**src/rtl/imem_loader_if.sv**
```systemverilog
// Purpose : byte-stream ingress plus instruction-memory write port of imem_loader.
// Latency : n/a (signal bundle only).
// Backpressure: byte_in/byte_valid transfer only when byte_ready is high.
//
// Signals:
//   byte_in    [7:0]        stream byte           (source -> loader)
//   byte_valid              byte_in valid         (source -> loader)
//   byte_ready              loader accepts byte   (loader -> source)
//   wr_en                   imem write strobe     (loader -> memory)
//   wr_addr    [ADDR_W-1:0] word-aligned byte addr (loader -> memory)
//   wr_data    [31:0]       word to write         (loader -> memory)
// Modports: master = stream source / memory side, slave = loader.
interface imem_loader_if #(
    parameter int ADDR_W = 8
);
    logic [7:0]        byte_in;
    logic              byte_valid;
    logic              byte_ready;
    logic              wr_en;
    logic [ADDR_W-1:0] wr_addr;
    logic [31:0]       wr_data;

    modport master (
        output byte_in,
        output byte_valid,
        input  byte_ready,
        input  wr_en,
        input  wr_addr,
        input  wr_data
    );

    modport slave (
        input  byte_in,
        input  byte_valid,
        output byte_ready,
        output wr_en,
        output wr_addr,
        output wr_data
    );
endinterface

```
**src/rtl/imem_loader.sv**
```systemverilog
// Purpose : boot loader; assembles a framed byte stream into big-endian words,
//           writes them to instruction memory from address 0, verifies an XOR checksum.
// Latency : a word's write strobe appears the cycle after its 4th byte is accepted.
// Backpressure: byte_ready is high in HEADER/DATA/CSUM, low in DONE/ERR.
//
// Ports:
//   clk       system clock, all state on rising edge
//   reset     asynchronous, active-low reset
//   bus       imem_loader_if.slave: byte stream in, imem write port out
//   reload    one-cycle pulse, restarts a load from DONE or ERR
//   cpu_hold  1 = keep the core in reset
//   done      load finished with good checksum
//   error     load aborted (oversized header or bad checksum)
//
// Frame: header N (0 means MAX_WORDS), 4*N data bytes MSB first, checksum byte
// equal to the XOR of the header and all data bytes.
module imem_loader #(
    parameter int ADDR_W    = 8,
    parameter int MAX_WORDS = 64
) (
    input  logic         clk,
    input  logic         reset,
    imem_loader_if.slave bus,
    input  logic         reload,
    output logic         cpu_hold,
    output logic         done,
    output logic         error
);

    // Word index width: MAX_WORDS = 2^ADDR_W / 4 words fit in ADDR_W-2 bits.
    localparam int IDX_W = ADDR_W - 2;

    typedef enum logic [2:0] {
        S_HEADER,
        S_DATA,
        S_CSUM,
        S_DONE,
        S_ERR
    } state_t;

    state_t           state;
    logic [IDX_W-1:0] word_idx;   // index of the word currently being assembled
    logic [IDX_W-1:0] last_idx;   // index of the final word of this frame
    logic [1:0]       byte_cnt;   // byte position inside the current word
    logic [7:0]       csum;       // running XOR of header and data bytes
    logic [23:0]      word_asm;   // first three bytes of the word in flight

    logic             xfer;
    logic             hdr_over;
    logic [IDX_W-1:0] hdr_last_idx;

    assign xfer = bus.byte_valid && bus.byte_ready;

    // Header decode. Storing N-1 rather than N lets a zero header mean a full
    // memory load without needing an extra bit to represent MAX_WORDS.
    always_comb begin
        hdr_over     = int'(bus.byte_in) > MAX_WORDS;
        hdr_last_idx = IDX_W'(MAX_WORDS - 1);
        if (bus.byte_in != 8'd0) begin
            hdr_last_idx = IDX_W'(bus.byte_in - 8'd1);
        end
    end

    always_ff @(posedge clk or negedge reset) begin
        if (!reset) begin
            state          <= S_HEADER;
            bus.byte_ready <= 1'b1;
            bus.wr_en      <= 1'b0;
            bus.wr_addr    <= '0;
            bus.wr_data    <= '0;
            cpu_hold       <= 1'b1;
            done           <= 1'b0;
            error          <= 1'b0;
            word_idx       <= '0;
            last_idx       <= '0;
            byte_cnt       <= '0;
            csum           <= '0;
            word_asm       <= '0;
        end else begin
            // Write strobe is a single-cycle pulse unless re-armed below.
            bus.wr_en <= 1'b0;

            case (state)
                S_HEADER: begin
                    if (xfer) begin
                        csum <= bus.byte_in;
                        if (hdr_over) begin
                            state          <= S_ERR;
                            bus.byte_ready <= 1'b0;
                            error          <= 1'b1;
                        end else begin
                            last_idx <= hdr_last_idx;
                            state    <= S_DATA;
                        end
                    end
                end

                S_DATA: begin
                    if (xfer) begin
                        csum     <= csum ^ bus.byte_in;
                        word_asm <= {word_asm[15:0], bus.byte_in};
                        byte_cnt <= byte_cnt + 2'd1;
                        if (byte_cnt == 2'd3) begin
                            // Address uses the pre-increment index, so bumping
                            // the index on this same edge is equivalent to
                            // incrementing it after the write cycle.
                            bus.wr_en   <= 1'b1;
                            bus.wr_data <= {word_asm, bus.byte_in};
                            bus.wr_addr <= {word_idx, 2'b00};
                            word_idx    <= word_idx + IDX_W'(1);
                            if (word_idx == last_idx) begin
                                state <= S_CSUM;
                            end
                        end
                    end
                end

                S_CSUM: begin
                    if (xfer) begin
                        bus.byte_ready <= 1'b0;
                        if (bus.byte_in == csum) begin
                            state    <= S_DONE;
                            done     <= 1'b1;
                            cpu_hold <= 1'b0;
                        end else begin
                            state <= S_ERR;
                            error <= 1'b1;
                        end
                    end
                end

                S_DONE, S_ERR: begin
                    // wr_addr/wr_data keep the last write for observability.
                    if (reload) begin
                        state          <= S_HEADER;
                        bus.byte_ready <= 1'b1;
                        cpu_hold       <= 1'b1;
                        done           <= 1'b0;
                        error          <= 1'b0;
                        word_idx       <= '0;
                        byte_cnt       <= '0;
                        csum           <= '0;
                        word_asm       <= '0;
                    end
                end

                default: begin
                    state <= S_HEADER;
                end
            endcase
        end
    end

endmodule

```
**src/flat_wrapper.sv**
```systemverilog
// flat-port wrapper written by rule: the top's interface ports become plain ports
module imem_loader_flat 
#(
    parameter int ADDR_W    = 8,
    parameter int MAX_WORDS = 64
)
  (clk, reset, reload, cpu_hold, done, error, bus_byte_in, bus_byte_valid, bus_byte_ready, bus_wr_en, bus_wr_addr, bus_wr_data);
  imem_loader_if #(.ADDR_W(ADDR_W)) bus_i ();
  input  logic clk;
  input  logic reset;
  input  logic reload;
  output logic cpu_hold;
  output logic done;
  output logic error;
  input wire logic [$bits(bus_i.byte_in)-1:0] bus_byte_in;
  input wire logic [$bits(bus_i.byte_valid)-1:0] bus_byte_valid;
  output wire logic [$bits(bus_i.byte_ready)-1:0] bus_byte_ready;
  output wire logic [$bits(bus_i.wr_en)-1:0] bus_wr_en;
  output wire logic [$bits(bus_i.wr_addr)-1:0] bus_wr_addr;
  output wire logic [$bits(bus_i.wr_data)-1:0] bus_wr_data;
  assign bus_i.byte_in = bus_byte_in;
  assign bus_i.byte_valid = bus_byte_valid;
  assign bus_byte_ready = bus_i.byte_ready;
  assign bus_wr_en = bus_i.wr_en;
  assign bus_wr_addr = bus_i.wr_addr;
  assign bus_wr_data = bus_i.wr_data;
  imem_loader #(.ADDR_W(ADDR_W), .MAX_WORDS(MAX_WORDS)) u_core (.clk(clk), .reset(reset), .bus(bus_i), .reload(reload), .cpu_hold(cpu_hold), .done(done), .error(error));
endmodule
```
**config.mk**
```make
export PLATFORM = asap7
export DESIGN_NAME = imem_loader_flat
export DESIGN_NICKNAME = d
export VERILOG_FILES = /design/src/rtl/imem_loader_if.sv /design/src/rtl/imem_loader.sv /design/src/flat_wrapper.sv
export SDC_FILE = /design/constraint.sdc
export NUM_CORES = 1
export LEC_CHECK = 0
export BUFFER_PORTS_ARGS = -buffer_cell BUFx2_ASAP7_75t_R
export CAP_MARGIN = 20
export CORE_MARGIN = 1
export CORE_UTILIZATION = 54
export CORNER = BC
export DETAILED_ROUTE_END_ITERATION = 16
export PLACE_DENSITY = 0.85
export SLEW_MARGIN = 20
export SYNTH_ARGS = -nofsm -noshare
export SYNTH_HDL_FRONTEND = slang
export SYNTH_SLANG_ARGS = --single-unit
```
**constraint.sdc**
```tcl
# times in ps, capacitances in fF
create_clock -name clk -period 190 [get_ports clk]
set_input_delay 19 -clock clk [delete_from_list [all_inputs] [get_ports clk]]
set_output_delay 19 -clock clk [all_outputs]
set_load 0.5 [all_outputs]
```
==> reports/metrics.yaml, run 1 <==
status: "finished with violations"
violations_in_the_final_reports: "negative setup slack"
n_antenna_cell: 0
fin_worst_skew_ps: 3.12
final-instance-count-excl-fill: 750
grt_first_pass_wirelength_microns: 2150
critPathRequiredTime_ps: 224
grt-ovfl-total: 0
m2Wirelength_microns: 496
r2r_start: "u_core.state[2]"
yosysSeqAreaShare_pct: 50.1
finish.utilization_pct: 70.1
grt_start_max_net_pins: 37
dominant_cell_type_by_area_after_synthesis: "DFFASRHQNx1"
most_common_cell_in_the_synthesized_netlist: "DFFASRHQNx1"
achievable-frequency_ghz: 5.09
route.m3.wl_microns: 680
cts_tree: "done"
root_buffer: "BUFx4"
post_layout_minimum_cycle_time_ps: 196
max-clock-path-buffers: 2
synth_area_per_cell_sq_um: 0.151
grt_pass1_vias: 4500
num-nets-final: 675
yosysWarnings: 1
synth_seq_cells: 92
maxCapViolCount: 0
slew_viols_final: 0
worstSetupStartpoint: "u_core.state[2]"
port_buffers: 54
start_point_of_the_worst_hold_path: "bus_byte_in[7]"
multi_input_area_sq_um: 30.3
netlist.area_leader.share_pct: 50.1
die_width_microns: 13.4
timing.critical_path.from_type: "flop"
worst-setup-path-type: "reg2reg"
share_of_the_clock_period_used_by_the_worst_path_pct: 103
routed_wire_length_per_instance_microns: 1.81
std_cell_rows: 41
drt_pre_antenna_iters: 4
postRouteAntennaNets: 0
chip_height_microns: 13.4
drt_iter0_drc: 106
final.hold.worst_slack_ps: 3.08
core-area_sq_um: 125
post_synth_inst_count: 460
ys_top_cells_by_area: "DFFASRHQNx1 50%, OA21x2 8.1%, NAND2x1 7.2%"
register_area_sq_um: 34.9
syn2layout_area_growth_pct: 25.7
grt_overall_usage_pct: 9.30
timing.hold.worst.class: "in2reg"
power_density_mw_per_mm2: 44600
design_power_total_uw: 3900
netlist_top_cells_count: "92 x DFFASRHQNx1, 58 x INVx1, 57 x NAND2x1"
fin_tns_setup_ps: -84.2
postLayoutSetupSlackWorst_ps: -6.34
largest_voltage_drop_on_the_vdd_net_mv: 19.2
worst_slew_slack_as_a_fraction_of_its_limit_pct: 75.8
cts_htree_levels: 3
fp.dieArea_sq_um: 178
mappedNetlistArea_sq_um: 69.7
postRouteWirelength_microns: 1360
leak_pwr_uw: 0.0490
worst-endpoint-arrival_ps: 231
rsz0062_at_grt: "yes"
worst_path_clk_slew_ps: 20
clock_network_latency_to_the_later_pin_of_the_worst_skew_pair_ps: 48
io_pins: 57
critPathMaxFanout: 13
drive_gt1_share_pct: 37.6
place_congestion: 0.564
crit_path_end_kind: "flop"
clock_sink_count: 92
dominantRegCellSynth: "DFFASRHQNx1"
detailroute.via_count: 4980
hold_viol: 0
viasPerCell: 6.64
initial_utilization_pct: 55.8
fillerInstances: 629
worst_slew_pin_slew_ps: 77.4
detailed_place_hpwl_microns: 999
synth.lib_cells_used.distinct: 36
setup-violations-final: 41
ys_async_sr_fraction_pct: 100
dp.cells: 711
m4_length_microns: 145
drc_violations_left: 0
cts-buffers-inserted: 9
==> worst max-delay path, cell delays in order, from the launching register on <==
cell and delay (ps):
DFFASRHQNx1 47, BUFx3 27, OR2x6 26, AND3x4 22
BUFx6f 17, OR4x1 31, OAI21x1 8
==> through the flow <==
step | setup WS, ps | instance area, sq um
after floorplan | -12.6 | 73.9
after global placement | 2.68 | 82.9
after detailed placement | -1.01 | 82.9
after CTS | -2.79 | 85.5
after global routing | -8.15 | 87.6
final | -6.34 | 87.6
==> what timing repair did <==
action,CTS,global route
hold endpoints to repair,28,2
gates cloned,0,2
setup endpoints to repair,56,69
pin swaps,0,2
gates resized for setup,3,15
hold buffers,7,1
setup buffers,2,11
==> state kept, by name, indices dropped and copies added (netlist names), 2 cells and up <==
name / count
u_core.last_idx: 6
u_core.word_asm: 24
u_core.byte_cnt: 2
u_core.csum: 8
u_core.bus.wr_addr: 6
u_core.bus.wr_data: 32
u_core.state: 3
u_core.word_idx: 6
==> path summary, 6_finish.rpt <==
kind                            slack (ps)  cells past startpoint                     end
worst max-delay path                    -6                      6      u_core.word_asm[8]
worst min-delay path                     3                      4          u_core.csum[7]
worst max register to register          -6                      6      u_core.word_asm[8]
worst min register to register          40                      1            u_core.error
max in group asynchronous              118                      6  u_core.bus.wr_data[13]
min in group asynchronous               14                      5         u_core.cpu_hold
==> routing by layer <==
layer | part of all wire [%] | track usage (%)
M7 | 0 | 0
M2 | 36 | 22.4
M3 | 50 | 18.2
M5 | 2.9 | 3.15
M4 | 11 | 2.17
M6 | 0 | 0
==> cell type report <==
type / instances / share of cell area [%]
clock buffer: 14 / 1.88
timing repair buffer: 127 / 13.0
tie: 94 / 4.70
multi-input combinational: 279 / 34.6
clock inverter: 2 / 0.216
sequential: 92 / 39.8
tap: 82 / 2.73
inverter: 60 / 3.06
==> logic make-up (layout without fill, tap and decap cells) <==
| logic type | after synthesis | count (layout) | share of synthesized area (%) |
|---|---|---|---|
| other | 2 | 94 | 0.126 |
| AO/OA/AOI/OAI | 127 | 127 | 20.6 |
| flip-flops | 92 | 92 | 50.1 |
| AND/OR/NAND/NOR | 134 | 134 | 17.9 |
| buffers and inverters | 87 | 203 | 7.18 |
| XOR/XNOR | 18 | 18 | 4.14 |
==> power by group <==
group	switching, uW	internal, uW	total, uW
Combinational	976	1100	2080
Sequential	253	1110	1370
Clock	242	217	458
==> cells in the final DEF, fill, tap and decap left out, types with 3 or more instances in the layout <==
cell         count
AND2x2          14
AND3x1           4
AO21x1          14
AO32x1           5
AOI21x1          3
BUFx2           64
BUFx3           49
BUFx4            9
BUFx6f          13
DFFASRHQNx1     92
INVx1           58
NAND2x1         55
NOR2x1           4
OA21x2          55
OAI21x1         32
OAI22x1          8
OR2x2            6
OR3x1            7
OR4x1           29
TIEHIx1         92
XNOR2x2         14
XOR2x2           4
No activity file was read; power rests on OpenSTA's default activity.
==> run 2: changes to the inputs <==
--- a/config.mk
+++ b/config.mk
@@ -7,11 +7,13 @@
 export LEC_CHECK = 0
 export BUFFER_PORTS_ARGS = -buffer_cell BUFx2_ASAP7_75t_R
 export CAP_MARGIN = 20
+export CORE_ASPECT_RATIO = 1.4
 export CORE_MARGIN = 1
 export CORE_UTILIZATION = 54
 export CORNER = BC
 export DETAILED_ROUTE_END_ITERATION = 16
 export PLACE_DENSITY = 0.85
+export RECOVER_POWER = 50
 export SLEW_MARGIN = 20
 export SYNTH_ARGS = -nofsm -noshare
 export SYNTH_HDL_FRONTEND = slang
==> run 2 against run 1 <==
  * First-iteration DRC count fell by 25%
  * Utilization fell by 0.66 points
  * The flow still finishes with violations (negative setup slack)
  * Highest routed layer unchanged
  * Critical path type unchanged
  * Sequential share of layout area fell by 0.11 points
  * Largest cell class unchanged
  * Critical path depth did not move
  * Clock skew rose by 1.8 ps
  * Worst hold slack got worse by 2.2 ps
==> reports/metrics.yaml, run 2 (synthesis gave the netlist of run 1 again) <==
status: "finished with violations"
violations_in_the_final_reports: "negative setup slack"
maxCapViolCount: 0  # unchanged
drc_violations_left: 0  # unchanged
largest_reg_flops: 32  # unchanged
grt_start_max_net_pins: 69  # +86%
drt_pre_antenna_iters: 4  # unchanged
register_area_sq_um: 34.9  # unchanged
die_width_microns: 11.6  # -13%
grt_overall_usage_pct: 9.65  # +0.35 points
cts_tree: "done"
postRouteAntennaNets: 0  # unchanged
detailed_place_hpwl_microns: 1030  # +3.2%
cts-buffers-inserted: 9  # unchanged
fin_tns_setup_ps: -15.9  # +68.3 ps
hold_viol: 0  # unchanged
m4_length_microns: 115  # -21%
grt-ovfl-total: 0  # unchanged
worstSetupStartpoint: "u_core.state[2]"
max-clock-path-buffers: 2  # unchanged
critPathRequiredTime_ps: 226  # +2 ps
r2r_start: "u_core.state[2]"
core-area_sq_um: 126  # +1.2%
viasPerCell: 6.67  # +0.40%
port_buffers: 54  # unchanged
fp.dieArea_sq_um: 179  # +0.36%
layout_common_cells: "92 x DFFASRHQNx1, 92 x TIEHIx1, 67 x BUFx2"
n_antenna_cell: 0  # unchanged
route.m3.wl_microns: 834  # +23%
initial_utilization_pct: 55.1  # -0.67 points
num-nets-final: 676  # +0.15%
timing.hold.worst.class: "in2async"
worst-endpoint-arrival_ps: 230  # about the same
highest_utilization_routing_layer_at_the_global_route_stage: "M3"
slew_viols_final: 0  # unchanged
multi_input_area_sq_um: 30.2  # -0.48%
leak_pwr_uw: 0.0484  # -1.2%
groute.layer.m3.usage_pct: 22.3  # +4.0 points
drt_iter0_drc: 80  # -25%
share_of_the_clock_period_used_by_the_worst_path_pct: 102  # -1.6 points
achievable-frequency_ghz: 5.18  # +1.6%
largest_registers: "u_core.bus.wr_data (32), u_core.word_asm (24), u_core.csum (8)"
largest_register: "u_core.bus.wr_data"
worst_slew_slack_as_a_fraction_of_its_limit_pct: 33.1  # -43 points
clock_network_latency_to_the_later_pin_of_the_worst_skew_pair_ps: 50  # +2 ps
grt.m2_usage_pct: 19.4  # -3.0 points
fin_worst_skew_ps: 4.89  # +1.77 ps
fillerInstances: 626  # -0.48%
worst-setup-path-type: "reg2reg"
final_cell_area_sq_um: 87.8  # +0.27%
final-instance-count-excl-fill: 767  # +2.3%
std_cell_rows: 49  # +20%
chip_height_microns: 15.4  # +16%
post_layout_minimum_cycle_time_ps: 193  # -3.11 ps
reg2reg_setup_slack_ps: -3  # +3 ps
preCtsSetupSlack_ps: -1.87  # -0.861 ps
drive_gt1_share_pct: 38.0  # +0.39 points
timing.critical_path.from_type: "flop"
root_buffer: "BUFx4"
setup-violations-final: 18  # -56%
cts_htree_levels: 3  # unchanged
worst_slew_pin_slew_ps: 214  # +137 ps
largest_voltage_drop_on_the_vdd_net_mv: 12.2  # -36%
globalRoutem4Util_pct: 2.12  # -0.051 points
routed_wire_length_per_instance_microns: 1.89  # +4.1%
io_pins: 57  # unchanged
grt_pass1_vias: 4707  # +4.6%
syn2layout_area_growth_pct: 26.0
place_congestion: 0.537  # -4.7%
m2Wirelength_microns: 453  # -8.7%
power_density_mw_per_mm2: 43800  # -1.7%
critPathMaxFanout: 13  # unchanged
postLayoutSetupSlackWorst_ps: -3.23  # +3.11 ps
worst_path_clk_slew_ps: 23  # +3 ps
crit_path_end_kind: "flop"
final.hold.worst_slack_ps: 0.866  # -2.22 ps
postRouteWirelength_microns: 1450  # +6.5%
grt_first_pass_wirelength_microns: 2260  # +5.1%
rsz0062_at_grt: "yes"
clock_sink_count: 92  # unchanged
dp.cells: 728  # +2.4%
detailroute.via_count: 5113  # +2.7%
detailed_place.area_sq_um: 83.7  # +1.0%
-- run 2: worst max-delay path, cell delays in order, from the launching register on --
cell and delay, ps:
DFFASRHQNx1 49, BUFx4f 22, OR2x2 25, AND3x2 18, BUFx6f 16, OR4x1 32
OAI21x1 7
-- run 2: per-stage QoR --
| stage | util, % | power (uW) |
|---|---|---|
| finish | 69.4 | 3850 |
| floorplan | - | 2810 |
| global placement | 66.2 | 3270 |
| detailed placement | 66.2 | 3320 |
| CTS | 68.6 | 3750 |
| global route | 69.4 | 3950 |
-- run 2: repair_timing --
action / 4_1_cts / 5_1_grt
setup endpoints to repair: 31 / 69
setup buffers: 0 / 10
hold buffers: 11 / 0
gates resized for setup: 4 / 12
cloned: 0 / 2
endpoints found under the hold margin: 25 / 0
pin swaps: 4 / 2
-- run 2: layout make-up --
type | count | share of cell area (%)
repair buffers | 127 | 12.5
flip-flops and latches | 92 | 39.7
multi-input cells | 279 | 34.4
repair inverters | 1 | 0.0498
inverters | 60 | 3.06
clock inverters | 7 | 1.31
clock buffers | 9 | 1.05
well taps | 98 | 3.25
tie cells | 94 | 4.68
-- run 2: power breakdown --
part           leakage (uW)  internal, uW  total (uW)  switching (uW)
logic                0.0367          1060        2050             985
registers            0.0103          1110        1360             244
clock network       0.00131           149         445             296
-- run 2: path summary, 6_finish.rpt --
check | endpoint | cells after the start
max | u_core.word_asm[19] | 6
min | u_core.bus.byte_ready | 4
max reg2reg | u_core.word_asm[19] | 6
min reg2reg | u_core.word_asm[20] | 1
max in group asynchronous | u_core.byte_cnt[1] | 5
min in group clk | u_core.csum[7] | 4
-- run 2: routing by layer --
layer | up-vias | share of wire (%)
M6 | 0 | 0
M7 | - | 0
M4 | 46 | 7.9
M5 | 0 | 3.0
M2 | 2900 | 31
M3 | 316 | 58
M1 | 1851 | -
